### config.mk
export PLATFORM = asap7
export DESIGN_NAME = p0_port_responder_flat
export DESIGN_NICKNAME = d
export VERILOG_FILES = /design/src/rtl/p0_port_responder_pkg.sv /design/src/rtl/p0_port_responder_if.sv /design/src/rtl/p0_port_responder_rd_timer.sv /design/src/rtl/p0_port_responder.sv /design/src/flat_wrapper.sv
export SDC_FILE = /design/constraint.sdc
export NUM_CORES = 1
export LEC_CHECK = 0
export BUFFER_PORTS_ARGS = -buffer_cell BUFx3_ASAP7_75t_R
export CAP_MARGIN = 25
export CELL_PAD_IN_SITES_DETAIL_PLACEMENT = 1
export CELL_PAD_IN_SITES_GLOBAL_PLACEMENT = 2
export CORE_MARGIN = 2.5
export CORE_UTILIZATION = 34
export CORNER = WC
export CTS_BUF_LIST = BUFx16f_ASAP7_75t_R
export DETAILED_ROUTE_END_ITERATION = 6
export PLACE_DENSITY = 0.84
export SKIP_LAST_GASP = 1
export SYNTH_ARGS = -nofsm -noshare
export SYNTH_HDL_FRONTEND = slang
export SYNTH_SLANG_ARGS = --single-unit
### constraint.sdc
# times in ps, capacitances in fF
create_clock -name MemClk -period 735 [get_ports MemClk]
set_input_delay 147 -clock MemClk [delete_from_list [all_inputs] [get_ports MemClk]]
set_output_delay 147 -clock MemClk [all_outputs]
set_load 5 [all_outputs]
### src/rtl/p0_port_responder_pkg.sv
`default_nettype none
// ============================================================================
// Module   : p0_port_pkg
// Brief    : Shared types and widths for the P0 command port (responder and
//            JTAG-side adapter).
// Revision : 1.0 - initial release
// ============================================================================
package p0_port_pkg;

    localparam int P0_ADDR_W = 22;
    localparam int P0_DATA_W = 16;
    localparam int P0_MASK_W = 2;

    // A fully masked slot is a read; idle JTAG slots therefore become refresh reads.
    localparam logic [P0_MASK_W-1:0] P0_READ_MASK = 2'b11;

    typedef enum logic [1:0] {
        ST_IDLE   = 2'd0,
        ST_REQ    = 2'd1,
        ST_RDWAIT = 2'd2
    } p0_state_t;

    typedef struct packed {
        logic [P0_ADDR_W-1:0] addr;
        logic [P0_MASK_W-1:0] mask;
        logic [P0_DATA_W-1:0] wdata;
    } p0_cmd_t;

    function automatic logic is_read(input logic [P0_MASK_W-1:0] mask);
        return mask == P0_READ_MASK;
    endfunction

endpackage
`default_nettype wire

### src/rtl/p0_port_responder_if.sv
`default_nettype none
// ============================================================================
// Module   : p0_port_if
// Brief    : Request/acknowledge + read-valid bus towards the SDRAM controller.
// Revision : 1.0 - initial release
// ============================================================================
interface p0_port_if
    import p0_port_pkg::*;
#(
    parameter int ADDR_W = P0_ADDR_W,
    parameter int DATA_W = P0_DATA_W
);
    logic              mem_req;
    logic              mem_we;
    logic [ADDR_W-1:0] mem_addr;
    logic [1:0]        mem_be;
    logic [DATA_W-1:0] mem_wdata;
    logic              mem_ack;
    logic              mem_rvalid;
    logic [DATA_W-1:0] mem_rdata;

    modport master (
        output mem_req, mem_we, mem_addr, mem_be, mem_wdata,
        input  mem_ack, mem_rvalid, mem_rdata
    );

    modport slave (
        input  mem_req, mem_we, mem_addr, mem_be, mem_wdata,
        output mem_ack, mem_rvalid, mem_rdata
    );
endinterface
`default_nettype wire

### src/rtl/p0_port_responder_rd_timer.sv
`default_nettype none
// ============================================================================
// Module   : p0_rd_timer
// Brief    : Loadable read-timeout counter; flags expiry at RD_TIMEOUT-1.
// Revision : 1.0 - initial release
// ============================================================================
module p0_rd_timer #(
    parameter int RD_TIMEOUT = 12
) (
    input  wire logic MemClk,
    input  wire logic Reset,
    input  wire logic i_clear,
    input  wire logic i_enable,
    output logic      o_expired
);
    localparam int CNT_W = ($clog2(RD_TIMEOUT) > 0) ? $clog2(RD_TIMEOUT) : 1;

    logic [CNT_W-1:0] r_count;

    assign o_expired = (r_count == CNT_W'(RD_TIMEOUT - 1));

    // Holds at the expiry value so a late enable can never wrap the count.
    always_ff @(posedge MemClk) begin
        if (!Reset || i_clear) begin
            r_count <= '0;
        end else if (i_enable && !o_expired) begin
            r_count <= r_count + 1'b1;
        end
    end
endmodule
`default_nettype wire

### src/rtl/p0_port_responder.sv
`default_nettype none
// ============================================================================
// Module   : p0_port_responder
// Brief    : Samples one P0 command per slot and issues it to the SDRAM
//            controller, returning read data before the next slot.
// Revision : 1.0 - initial release
// ============================================================================
module p0_port_responder
    import p0_port_pkg::*;
#(
    parameter int                ADDR_W       = P0_ADDR_W,
    parameter int                DATA_W       = P0_DATA_W,
    parameter int                RD_TIMEOUT   = 12,
    parameter logic [DATA_W-1:0] TIMEOUT_DATA = 16'hDEAD
) (
    input  wire logic              MemClk,
    input  wire logic              Reset,
    input  wire logic              slot_start,
    input  wire logic [ADDR_W-1:0] P0_Address,
    input  wire logic [1:0]        P0_DQmask,
    input  wire logic [DATA_W-1:0] P0_DataWrite,
    output logic      [DATA_W-1:0] P0_DataRead,
    p0_port_if.master              mem,
    output logic                   overrun,
    output logic                   timeout,
    output logic      [7:0]        drop_cnt,
    input  wire logic              clr_status
);
    p0_state_t         r_state;
    p0_state_t         w_state_nxt;
    p0_cmd_t           r_cmd;
    logic [DATA_W-1:0] r_rdata;
    logic              r_overrun;
    logic              r_timeout;
    logic [7:0]        r_drop_cnt;

    logic              w_req;
    logic              w_we;
    logic [ADDR_W-1:0] w_addr;
    logic [1:0]        w_be;
    logic [DATA_W-1:0] w_wdata;
    logic              w_timer_clear;
    logic              w_timer_en;
    logic              w_expired;
    logic              w_rd_done;
    logic              w_rd_to;
    logic              w_drop;
    logic              w_cmd_rd;

    assign w_cmd_rd = is_read(r_cmd.mask);
    assign w_drop   = slot_start && (r_state != ST_IDLE);

    p0_rd_timer #(
        .RD_TIMEOUT (RD_TIMEOUT)
    ) u_rd_timer (
        .MemClk    (MemClk),
        .Reset     (Reset),
        .i_clear   (w_timer_clear),
        .i_enable  (w_timer_en),
        .o_expired (w_expired)
    );

    always_ff @(posedge MemClk) begin
        if (!Reset) begin
            r_state <= ST_IDLE;
        end else begin
            r_state <= w_state_nxt;
        end
    end

    // Bus outputs are decoded from state so they are zero whenever no request is live.
    always_comb begin
        w_state_nxt   = r_state;
        w_req         = 1'b0;
        w_we          = 1'b0;
        w_addr        = '0;
        w_be          = '0;
        w_wdata       = '0;
        w_timer_clear = 1'b0;
        w_timer_en    = 1'b0;
        w_rd_done     = 1'b0;
        w_rd_to       = 1'b0;
        unique case (r_state)
            ST_IDLE: begin
                if (slot_start) begin
                    w_state_nxt = ST_REQ;
                end
            end
            ST_REQ: begin
                w_req   = 1'b1;
                w_we    = !w_cmd_rd;
                w_addr  = r_cmd.addr;
                w_be    = w_cmd_rd ? 2'b11 : ~r_cmd.mask;
                w_wdata = r_cmd.wdata;
                if (mem.mem_ack) begin
                    w_timer_clear = 1'b1;
                    w_state_nxt   = w_cmd_rd ? ST_RDWAIT : ST_IDLE;
                end
            end
            ST_RDWAIT: begin
                w_timer_en = 1'b1;
                // Data arriving on the expiry cycle is still taken.
                if (mem.mem_rvalid) begin
                    w_rd_done   = 1'b1;
                    w_state_nxt = ST_IDLE;
                end else if (w_expired) begin
                    w_rd_to     = 1'b1;
                    w_state_nxt = ST_IDLE;
                end
            end
            default: begin
                w_state_nxt = ST_IDLE;
            end
        endcase
    end

    always_ff @(posedge MemClk) begin
        if (!Reset) begin
            r_cmd   <= '0;
            r_rdata <= '0;
        end else begin
            if ((r_state == ST_IDLE) && slot_start) begin
                r_cmd <= '{addr: P0_Address, mask: P0_DQmask, wdata: P0_DataWrite};
            end
            if (w_rd_done) begin
                r_rdata <= mem.mem_rdata;
            end else if (w_rd_to) begin
                r_rdata <= TIMEOUT_DATA;
            end
        end
    end

    always_ff @(posedge MemClk) begin
        if (!Reset || clr_status) begin
            r_overrun  <= 1'b0;
            r_timeout  <= 1'b0;
            r_drop_cnt <= '0;
        end else begin
            if (w_drop) begin
                r_overrun <= 1'b1;
                if (r_drop_cnt != 8'hFF) begin
                    r_drop_cnt <= r_drop_cnt + 8'd1;
                end
            end
            if (w_rd_to) begin
                r_timeout <= 1'b1;
            end
        end
    end

    assign mem.mem_req   = w_req;
    assign mem.mem_we    = w_we;
    assign mem.mem_addr  = w_addr;
    assign mem.mem_be    = w_be;
    assign mem.mem_wdata = w_wdata;
    assign P0_DataRead   = r_rdata;
    assign overrun       = r_overrun;
    assign timeout       = r_timeout;
    assign drop_cnt      = r_drop_cnt;
endmodule
`default_nettype wire

### src/flat_wrapper.sv
// flat-port wrapper written by rule: the top's interface ports become plain ports
module p0_port_responder_flat import p0_port_pkg::*;
#(
    parameter int                ADDR_W       = P0_ADDR_W,
    parameter int                DATA_W       = P0_DATA_W,
    parameter int                RD_TIMEOUT   = 12,
    parameter logic [DATA_W-1:0] TIMEOUT_DATA = 16'hDEAD
)
  (MemClk, Reset, slot_start, P0_Address, P0_DQmask, P0_DataWrite, P0_DataRead, overrun, timeout, drop_cnt, clr_status, mem_mem_req, mem_mem_we, mem_mem_addr, mem_mem_be, mem_mem_wdata, mem_mem_ack, mem_mem_rvalid, mem_mem_rdata);
  p0_port_if #(.ADDR_W(ADDR_W), .DATA_W(DATA_W)) mem_i ();
  input  wire logic MemClk;
  input  wire logic Reset;
  input  wire logic slot_start;
  input  wire logic [ADDR_W-1:0] P0_Address;
  input  wire logic [1:0] P0_DQmask;
  input  wire logic [DATA_W-1:0] P0_DataWrite;
  output logic      [DATA_W-1:0] P0_DataRead;
  output logic overrun;
  output logic timeout;
  output logic      [7:0] drop_cnt;
  input  wire logic clr_status;
  output wire logic [$bits(mem_i.mem_req)-1:0] mem_mem_req;
  output wire logic [$bits(mem_i.mem_we)-1:0] mem_mem_we;
  output wire logic [$bits(mem_i.mem_addr)-1:0] mem_mem_addr;
  output wire logic [$bits(mem_i.mem_be)-1:0] mem_mem_be;
  output wire logic [$bits(mem_i.mem_wdata)-1:0] mem_mem_wdata;
  input wire logic [$bits(mem_i.mem_ack)-1:0] mem_mem_ack;
  input wire logic [$bits(mem_i.mem_rvalid)-1:0] mem_mem_rvalid;
  input wire logic [$bits(mem_i.mem_rdata)-1:0] mem_mem_rdata;
  assign mem_mem_req = mem_i.mem_req;
  assign mem_mem_we = mem_i.mem_we;
  assign mem_mem_addr = mem_i.mem_addr;
  assign mem_mem_be = mem_i.mem_be;
  assign mem_mem_wdata = mem_i.mem_wdata;
  assign mem_i.mem_ack = mem_mem_ack;
  assign mem_i.mem_rvalid = mem_mem_rvalid;
  assign mem_i.mem_rdata = mem_mem_rdata;
  p0_port_responder #(.ADDR_W(ADDR_W), .DATA_W(DATA_W), .RD_TIMEOUT(RD_TIMEOUT), .TIMEOUT_DATA(TIMEOUT_DATA)) u_core (.MemClk(MemClk), .Reset(Reset), .slot_start(slot_start), .P0_Address(P0_Address), .P0_DQmask(P0_DQmask), .P0_DataWrite(P0_DataWrite), .P0_DataRead(P0_DataRead), .mem(mem_i), .overrun(overrun), .timeout(timeout), .drop_cnt(drop_cnt), .clr_status(clr_status));
endmodule
# Yosys cells after proc, flatten, opt, wreduce, memory -nomap -nowiden
# Index checks and enable logic that the tools add are counted.
# word_totals
regBits	72
input_bits	62
out_inout_bits	68
wordCells	55
# classes
n_addsub	2
eq_ne	8
mux	22
bitwise	1
n_reduce_logical	13
# ops
op	count
$mux W16	3
$mux W22	1
$mux W2	7
$mux W1	10
$add A8 B1 Y8 const B	1
$ne A8 B8 Y1 const B	1
$pmux W2 S3	1
$add A4 B1 Y4 const B	1
$eq A2 B2 Y1 const B	2
$eq A4 B4 Y1 const B	1
$ne A2 B2 Y1 const B	2
$reduce_bool A2 Y1	2
$logic_and A1 B1 Y1	3
$logic_not A1 Y1	3
$ne A3 B3 Y1 const B	1
$reduce_and A3 Y1	1
$eq A2 B1 Y1 const B	1
$logic_not A2 Y1	1
$logic_or A1 B1 Y1	2
$not A2 Y2	1
$reduce_and A2 Y1	1

# Depth between registers and ports, before layout
# Gate-level depths: netlist of run 1.
# logic_depth
depth_word	6
ltp_mapped	7
ltp_nobuf	5

# Hierarchy
# From an unflattened synthesis of run 1, not the netlist that was laid out.
# hier_totals
hier_cells	418
hier_area_um2	55.054
# by_module_without_submodules
mod	instances	cells_per_inst	area_each_um2	seq_area_each_um2
p0_port_responder	1	393	51.730	19.829
p0_rd_timer	1	25	3.324	1.166

# Least setup slack after synthesis of run 1
# OpenSTA, ideal clock, no wires.
# synth_path
path_type	register -> output
startpoint	register u_core.r_state[0]
endpoint	output mem_mem_addr[16]
arrival_time_ps	326.3
required_ps	588.0
setup_slack_ps	261.7
path_stages_with_launch	7
path_buffers	3
path_cell_list	DFFHQNx1 BUFx6f INVx1 NAND2x1 BUFx2 BUFx3 NOR2x1
# synth_via
elab_chain_len	2
# synth_lines
item	line	rtl
start: declaration	p0_port_responder.sv:29	p0_state_t r_state;
start signal: assignment	p0_port_responder.sv:67	r_state <= w_state_nxt;
$eq A2 B1 Y1	p0_port_responder.sv:83	unique case (r_state)
$mux W22	p0_port_responder.sv:83	
end: declaration	flat_wrapper.sv:24	output wire logic [$bits(mem_i.mem_addr)-1:0] mem_mem_addr;
# No other way between the ends.

# Final worst setup path of run 1
# layout_path
startpoint	register u_core.r_state[0]
endpoint	output mem_mem_addr[13]
# The elaborated chain is that of the path after synthesis.

==> flow_summary.yaml, run 1 <==
status:
  status: "finished clean"
final_layout:
  antennaDiodeCount: 0
  syn2layout_area_growth_pct: 23.0
  fillers: 930
  nNetsFinal: 547
  drive_gt1_share_pct: 48.9
critical_path:
  cpMostUsedCell: "BUFx3"
  path_cells: "INVx1 -> NAND2x1 -> BUFx3 -> NOR2x1 -> BUFx3"
  worst-path-buf-inv: 3
  cp-start-kind: "register"
  crit_fanout: 29
  cp.required_ps: 588
  critical_path.endpoint_type: "output port"
  cp_slowest_cell: "DFFHQNx1"
  reg2reg_from: "u_core.r_state[0]"
  slowest_delay_ps: 119
  arrival_ps: 456
  critPathTopFamily: "buffers and inverters"
  path_class: "register to output port"
  cp-startpoint: "u_core.r_state[0]"
worst_hold_path:
  hold_start: "u_core.overrun"
  hold_class: "register to register"
routing:
  wire_per_inst_um: 2.28
  vias: 3535
  finalWirelength_um: 1310
  dr_wl_m3_um: 529
  drt_iter0_markers: 124
  wl_m2_um: 470
  dr_wl_m4_um: 195
  dr.pass1.iters: 4
  drc_errors: 0
  ant_nets: 0
  via_per_inst: 6.13
global_route:
  grt-ovfl-total: 0
  grt_max_degree: 60
  first_global_vias: 3565
  grt_first_pass_wirelength_um: 1980
  groute.usage.overall_pct: 5.34
place:
  gp_congestion: 0.526
  io_buffers: 129
  dp_hpwl_um: 1020
clocking:
  cts_buffer_depth: 2
  cts_tree: "done"
  cts_setup_buffers: 0
  insertion_delay_ps: 65
  htreeDepth: 3
  holdBufCountCts: 0
  root_buffer: "BUFx16f"
  numCtsBuffers: 9
  post_cts_resize_count: 0
  cts.sinks: 72
  clk_transition_reported_paths_ps: 14
timing:
  finalMaxSlewViolations: 0
  tightest_slew_ps: 256
  finalCritPeriodShare_pct: 82.0
  period_minus_slack_ps: 603
  setup_tns_ps: 0
  hold_viol: 0
  fmax_ghz: 1.66
  slew_headroom_pct: 19.9
  skew_ps: 4.07
  grt_setup_unrepaired: "false"
  finalSetupViolCount: 0
floorplan:
  die_x_um: 17.3
  row_count: 44
  die_y_um: 17.3
  io_pins: 130
  core-area_sq_um: 145
  die-area_sq_um: 298
  start_util_pct: 35.2
synth:
  synth_cell_types: 30
  async_flop_share_pct: 0
  synth_ff_type: "DFFHQNx1"
  synth_area_per_cell_sq_um: 0.125
  synth_fp_nets: 469
  ys_seq_elements: 72
  seq_area_frac_synth_pct: 41.1
  synth_cells: 407
  synth.cell_area_sq_um: 51.1
  yosys_warnings: 1
job:
  cap_viol_max_count: 0
power_and_ir_drop:
  clkPwrFrac_pct: 43.5
  p_leak_nw: 912
  powerDensity_nw_per_um2: 3800
  p_int_mw: 0.181
  p_seq_share_pct: 42.7
  peakVddDrop_mv: 1.09
  p_total_mw: 0.239
  combPwrFrac_pct: 13.8
  sw_frac_of_total_pct: 23.7
  p_sw_mw: 0.0566
[power groups by stage]
stage | Combinational (mW) | Clock, mW | Sequential, mW
after floorplan | 0.0276 | 0 | 0.103
after global placement | 0.0329 | 0 | 0.104
after detailed placement | 0.0332 | 0 | 0.104
after CTS | 0.0334 | 0.105 | 0.102
after global routing | 0.0347 | 0.109 | 0.102
final | 0.0329 | 0.104 | 0.102
[flip-flops by register name, summed over array words and instances, names as in the netlist]
| register | flops |
|---|---|
| u_core.r_state | 2 |
| u_core.timeout | 1 |
| u_core.drop_cnt | 8 |
| u_core.u_rd_timer.r_count | 4 |
| u_core.P0_DataRead | 16 |
| u_core.r_cmd | 40 |
| u_core.overrun | 1 |
[layout make-up]
type                    instances  area (sq um)  area share (%)
clock inverters                 6         0.292           0.464
clock buffers                   9          2.89            4.59
inverters                      37          1.62            2.58
repair buffers                133          11.7            18.6
flip-flops and latches         72          21.0            33.4
well taps                      88          2.57            4.08
multi-input cells             232          22.8            36.3
[worst reg2reg max path, stage delays in order, from the launching register on]
cell	delay [ps]
DFFHQNx1	117
AND2x4	56
NAND2x2	88
BUFx2	106
NAND2x1	27
OA211x2	57
[cell families (layout without fill, tap and decap cells)]
logic type	Yosys count	count (layout)	share of synthesized area [%]
buffers and inverters	103	185	14.2
AOI/OAI and AO/OA	89	89	19.4
and+or+nand+nor	142	142	25.0
DFF	72	72	41.1
xor gates and xnor gates	1	1	0.314
[cells in the mapped netlist, drive strengths merged, types with 5 or more instances]
cell	number	area, sq um
OA21	34	3.47
AND2	8	0.758
NOR2	43	3.76
OA211	42	4.90
NAND2	57	5.04
DFFHQN	72	21.0
OAI21	5	0.583
AND3	14	1.25
OR4	5	0.539
BUF	66	5.64
OR3	8	0.700
INV	37	1.62
[layout by cell type (no fill, tap or decap), drive strengths merged]
| master | count |
|---|---|
| OR4 | 5 |
| OR2 | 3 |
| BUF | 142 |
| AOI211 | 1 |
| OR5 | 1 |
| OR3 | 8 |
| AND4 | 2 |
| OAI21 | 5 |
| AND2 | 8 |
| INV | 43 |
| NAND2 | 57 |
| OA33 | 1 |
| AO21 | 3 |
| OA211 | 42 |
| DFFHQN | 72 |
| AND3 | 14 |
| XNOR2 | 1 |
| AND5 | 1 |
| NOR2 | 43 |
| OA21 | 34 |
| AOI21 | 3 |
[metal layers]
layer	track usage [%]	vias up	part of all wire, %
M1	-	1453	-
M2	9.90	1803	36
M3	8.85	184	40
M4	4.21	89	15
M5	3.72	4	9.0
M6	0	2	0
M7	0	-	0
[stage by stage]
step           cell area (sq um)  setup WS (ps)  util [%]  std cells  hold slack, ps
6_report                    62.8            132      43.3        577            80.4
5_1_grt                     62.8            107      43.3        577            84.7
4_1_cts                     62.8            127      43.3        577            82.7
3_5_place_dp                59.7            201      41.2        562            80.5
3_3_place_gp                59.7            208      41.2        562            79.6
2_1_floorplan               51.1            262         -        407            76.2
[final timing paths]
kind / endpoint / slack (ps) / depth (start not counted)
max: mem_mem_addr[13] / 132 / 5
min: u_core.overrun / 80 / 1
max reg2reg: u_core.r_cmd[3] / 273 / 5
min reg2reg: u_core.overrun / 80 / 1
(Power assumes the default switching activity.)
==> run 2: changes to the inputs <==
- ABC_AREA: default -> 1
- CORE_UTILIZATION: 34 -> 29
- PLACE_DENSITY: 0.84 -> 0.77
- clock period: 735 -> 500 ps (I/O delays scaled with it)
==> flow_summary.yaml, run 2 <==
timing:
  skew_ps: 4.40
  setup_tns_ps: 0
  worst_hold_slack_ps: 68.8
  slew_headroom_pct: 19.4
  finalSetupViolCount: 0
  period_minus_slack_ps: 482
  fmax_ghz: 2.07
  finalMaxSlewViolations: 0
  hold_viol: 0
  tightest_slew_ps: 258
  fin_ws_ps: 18.0
  finalCritPeriodShare_pct: 96.4
critical_path:
  crit_fanout: 31
  critPathTopFamily: "buffers and inverters"
  cp_slowest_cell: "DFFHQNx1"
  slowest_delay_ps: 98
  path_cells: "INVx4 -> NOR2x2 -> INVx2 -> BUFx12f -> NOR2x1 -> BUFx3"
  path_class: "register to output port"
  cp-start-kind: "register"
  worst-path-buf-inv: 4
  arrival_ps: 382
  critical_path.endpoint_type: "output port"
  cp.required_ps: 400
global_route:
  grt-ovfl-total: 0
  first_global_vias: 3704
  grt_max_degree: 82
  grt_first_pass_wirelength_um: 1940
  groute.usage.overall_pct: 4.73
final_layout:
  top_register: "u_core.r_cmd"
  final_cell_mix: "129 x BUFx3, 91 x NOR2x1, 72 x DFFHQNx1"
  largest_reg_flops: 40
  seq_area_sq_um: 21.0
  nNetsFinal: 592
  syn2layout_area_growth_pct: 31.5
  stdcell_count: 631
  multi_input_area_sq_um: 25.5
  design_area_sq_um: 66.8
  fillers: 1057
  fin_util_pct: 39.1
  antennaDiodeCount: 0
  final_common_cell: "BUFx3"
  drive_gt1_share_pct: 40.0
status:
  status: "finished clean"
clocking:
  root_buffer: "BUFx16f"
  numCtsBuffers: 9
  cts.sinks: 72
  htreeDepth: 3
  cts_tree: "done"
  holdBufCountCts: 0
  insertion_delay_ps: 65
  cts_buffer_depth: 2
  clk_transition_reported_paths_ps: 15
place:
  placed_cells: 614
  place_ws_ps: 83.0
  io_buffers: 129
  place_area_sq_um: 63.2
  dp_hpwl_um: 1020
  gp_congestion: 0.514
synth:
  yosys_warnings: 1
  synth_fp_nets: 470
  synth.cell_area_sq_um: 50.8
  ys_seq_elements: 72
  synth_common_cells: "92 x NOR2x1, 72 x DFFHQNx1, 44 x INVx1, 41 x AND2x2, 39 x AO21x1"
  yosysTopAreaCell: "DFFHQNx1"
  synth_area_leaders: "DFFHQNx1 41%, NOR2x1 16%, AND2x2 7.1%, AO21x1 6.7%, AOI21x1 5.7%"
  yosys.area.top_type_share_pct: 41.3
  yosysMostFrequentCell: "NOR2x1"
  seq_area_frac_synth_pct: 41.3
  synth_area_per_cell_sq_um: 0.124
  synth_ff_type: "DFFHQNx1"
  async_flop_share_pct: 0
  synth_cells: 408
  synth_cell_types: 24
floorplan:
  row_count: 48
  core-area_sq_um: 171
  start_util_pct: 29.7
  die_y_um: 18.2
  io_pins: 130
  die-area_sq_um: 332
  die_x_um: 18.2
power_and_ir_drop:
  peakVddDrop_mv: 1.63
  p_leak_nw: 967
  powerDensity_nw_per_um2: 5260
  p_total_mw: 0.351
routing:
  via_per_inst: 5.60
  wl_m2_um: 458
  drt_iter0_markers: 51
  ant_nets: 0
  drc_errors: 0
  wire_per_inst_um: 2.03
  finalWirelength_um: 1280
  routed.top_layer: "M5"
  dr_wl_m3_um: 488
  dr_wl_m4_um: 241
  dr.pass1.iters: 4
  vias: 3535
worst_hold_path:
  hold_class: "primary input to register"
job:
  cap_viol_max_count: 0
-- run 2: cell types whose count changed in the layout (fill, tap and decap cells not counted), moves of 4 or more --
cell     previous run  this run
OAI21x1             5        17
NOR2x1             43        91
AO21x1              3        39
NAND2x1            56        24
AND3x1             12         4
AOI21x1             3        25
OR3x1               8         0
INVx2               2         7
XOR2x2              0         4
INVx1              41        45
AND2x2              7        41
OA21x2             34         9
OA211x2            42         2
-- run 2: cell type report --
| class | count | share of cell area [%] |
|---|---|---|
| clock inverters | 7 | 0.590 |
| repair buffers | 135 | 18.0 |
| multi-input cells | 265 | 38.2 |
| flip-flops and latches | 72 | 31.4 |
| inverters | 47 | 3.21 |
| well taps | 96 | 4.19 |
| clock buffers | 9 | 4.32 |
-- run 2: layer usage --
metal  up-vias  GRT usage (%)
M1        1505              -
M2        1767           8.69
M3         188           7.72
M4          75           4.88
M5           0           2.42
M6           0              0
M7           -              0
-- run 2: path summary, 6_finish.rpt --
| kind | slack, ps | startpoint | end | cells after the start |
|---|---|---|---|---|
| worst max register to register | 91 | u_core.r_state[1] | u_core.r_cmd[3] | 5 |
| worst min-delay path | 69 | mem_mem_rdata[5] | u_core.P0_DataRead[5] | 3 |
| worst min register to register | 79 | u_core.P0_DataRead[14] | u_core.P0_DataRead[14] | 1 |
| worst max-delay path | 18 | u_core.r_state[1] | mem_mem_addr[11] | 6 |
-- run 2: where the power goes --
group / switching, mW / internal (mW)
logic: 0.0244 / 0.0240
registers: 0.00442 / 0.142
clock network: 0.0562 / 0.0990
total: 0.0850 / 0.265
-- run 2: what timing repair did --
| action | in CTS | in global routing |
|---|---|---|
| gates resized for setup | 0 | 4 |
| setup endpoints to repair | 0 | 24 |
| setup buffers | 0 | 1 |
| endpoints found under the hold margin | 0 | 0 |
-- run 2: kinds of logic after synthesis --
group | count (synthesis) | synth area share, %
and+or+nand+nor | 167 | 29.5
AOI/OAI and AO/OA | 94 | 19.4
DFF | 72 | 41.3
buffers and inverters | 71 | 8.50
xor gates and xnor gates | 4 | 1.26
-- run 2: worst min-delay path: cells and delay by family --
family	cells	cell delay (ps)
AOI/OAI and AO/OA	2	29
buffers and inverters	1	22
==> run 3: changes to the inputs <==
--- a/config.mk
+++ b/config.mk
@@ -11,4 +11,5 @@
 export CELL_PAD_IN_SITES_DETAIL_PLACEMENT = 1
 export CELL_PAD_IN_SITES_GLOBAL_PLACEMENT = 2
+export CORE_ASPECT_RATIO = 1.1
 export CORE_MARGIN = 2.5
 export CORE_UTILIZATION = 29
--- a/constraint.sdc
+++ b/constraint.sdc
@@ -3,3 +3,3 @@
 set_input_delay 100 -clock MemClk [delete_from_list [all_inputs] [get_ports MemClk]]
 set_output_delay 100 -clock MemClk [all_outputs]
-set_load 5 [all_outputs]
+set_load 0.5 [all_outputs]
==> flow_summary.yaml, run 3 (synthesized netlist as in run 2, its figures left out) <==
floorplan:
  die_y_um: 18.9
  start_util_pct: 30.0
  io_pins: 130
  die_x_um: 17.6
  core-area_sq_um: 169
  row_count: 50
  die-area_sq_um: 333
timing:
  grt_setup_unrepaired: "false"
  worst_hold_slack_ps: 69.2
  hold_viol: 0
  setup_tns_ps: 0
  finalCritPeriodShare_pct: 94.1
  finalSetupViolCount: 0
  slew_headroom_pct: 38.1
  tightest_slew_ps: 198
  fmax_ghz: 2.13
  skew_ps: 4.77
  period_minus_slack_ps: 470
  fin_ws_ps: 29.6
  finalMaxSlewViolations: 0
final_layout:
  largest_reg_flops: 40
  top_register: "u_core.r_cmd"
  final_cell_mix: "130 x BUFx3, 92 x NOR2x1, 72 x DFFHQNx1"
  design_area_sq_um: 67.1
  antennaDiodeCount: 0
  nNetsFinal: 595
  fin_util_pct: 39.7
  stdcell_count: 638
  drive_gt1_share_pct: 40.3
  syn2layout_area_growth_pct: 32.1
  fillers: 1044
  final_common_cell: "BUFx3"
power_and_ir_drop:
  p_leak_nw: 971
  p_total_mw: 0.351
  peakVddDrop_mv: 1.57
  powerDensity_nw_per_um2: 5230
routing:
  via_per_inst: 5.56
  drt_iter0_markers: 32
  wl_m2_um: 477
  finalWirelength_um: 1290
  drc_errors: 0
  dr_wl_m3_um: 489
  wire_per_inst_um: 2.02
  dr.pass1.iters: 4
  vias: 3547
  ant_nets: 0
  dr_wl_m4_um: 214
worst_hold_path:
  hold_class: "primary input to register"
global_route:
  first_global_vias: 3640
  groute.usage.overall_pct: 4.73
  grt-ovfl-total: 0
  grt_max_degree: 82
  grt_first_pass_wirelength_um: 1940
critical_path:
  worst-path-buf-inv: 4
  path_cells: "INVx4 -> NOR2x2 -> INVx3 -> BUFx6f -> NOR2x1 -> BUFx3"
  slowest_delay_ps: 98
  cp.required_ps: 400
  cp-start-kind: "register"
  crit_fanout: 18
  path_class: "register to output port"
  cp_slowest_cell: "DFFHQNx1"
  arrival_ps: 370
  critPathTopFamily: "buffers and inverters"
  critical_path.endpoint_type: "output port"
place:
  dp_hpwl_um: 1030
  placed_cells: 618
  place_ws_ps: 68.4
  place_area_sq_um: 63.4
  io_buffers: 129
  gp_congestion: 0.520
clocking:
  htreeDepth: 3
  clk_transition_reported_paths_ps: 15
  numCtsBuffers: 9
  cts.sinks: 72
  cts_buffer_depth: 2
  root_buffer: "BUFx16f"
  holdBufCountCts: 0
  insertion_delay_ps: 65
  cts_tree: "done"
status:
  status: "finished clean"
job:
  cap_viol_max_count: 0
run 3: changes by cell type in the layout (fill, tap and decap cells not counted):
cell / before / now
BUFx3: 129 / 130
BUFx2: 3 / 5
BUFx5: 1 / 0
NOR2x1: 91 / 92
NOR2x2: 3 / 2
INVx3: 1 / 4
BUFx6f: 1 / 3
INVx1: 45 / 44
INVx5: 0 / 1
INVx2: 7 / 4
BUFx12f: 1 / 0
run 3: path summary, 6_finish.rpt:
path | to | startpoint | cells after the start | slack, ps
worst min-delay path | u_core.P0_DataRead[10] | mem_mem_rdata[10] | 3 | 69
worst min register to register | u_core.P0_DataRead[12] | u_core.P0_DataRead[12] | 1 | 78
worst max-delay path | mem_mem_addr[10] | u_core.r_state[1] | 6 | 30
worst max register to register | u_core.r_cmd[6] | u_core.r_state[0] | 5 | 107
run 3: layout make-up:
| type | instances | area, sq um | share of cell area, % |
|---|---|---|---|
| multi-input cells | 265 | 25.5 | 38.0 |
| flip-flops and latches | 72 | 21.0 | 31.3 |
| clock buffers | 9 | 2.89 | 4.30 |
| well taps | 100 | 2.92 | 4.35 |
| clock inverters | 7 | 0.481 | 0.717 |
| inverters | 47 | 2.16 | 3.22 |
| repair buffers | 138 | 12.2 | 18.1 |
run 3: routing by layer:
metal  part of all wire, %  up-vias  global-route usage (%)
M3                      38      171                    7.39
M4                      17       77                    4.40
M1                       -     1511                       -
M6                       0        0                       0
M5                     8.4        0                    2.95
M7                       0        -                       0
M2                      37     1788                    9.07
run 3: timing repair:
action                                  4_1_cts  5_1_grt
endpoints found under the setup margin       31       29
gates cloned                                  0        0
resized for setup                             1        0
setup buffers                                 0        4
pin swaps                                     0        1
run 3: worst reg2reg max path, delay by kind of cell (launching register included):
family / cells / stage delay [ps]
simple gates: 3 / 148
flops: 1 / 108
buf+inv: 1 / 90
compound gates: 1 / 39
run 3: where the power goes:
group | switching [mW] | internal (mW)
clock network | 0.0589 | 0.100
registers | 0.00455 | 0.142
logic | 0.0199 | 0.0239
total | 0.0833 | 0.266
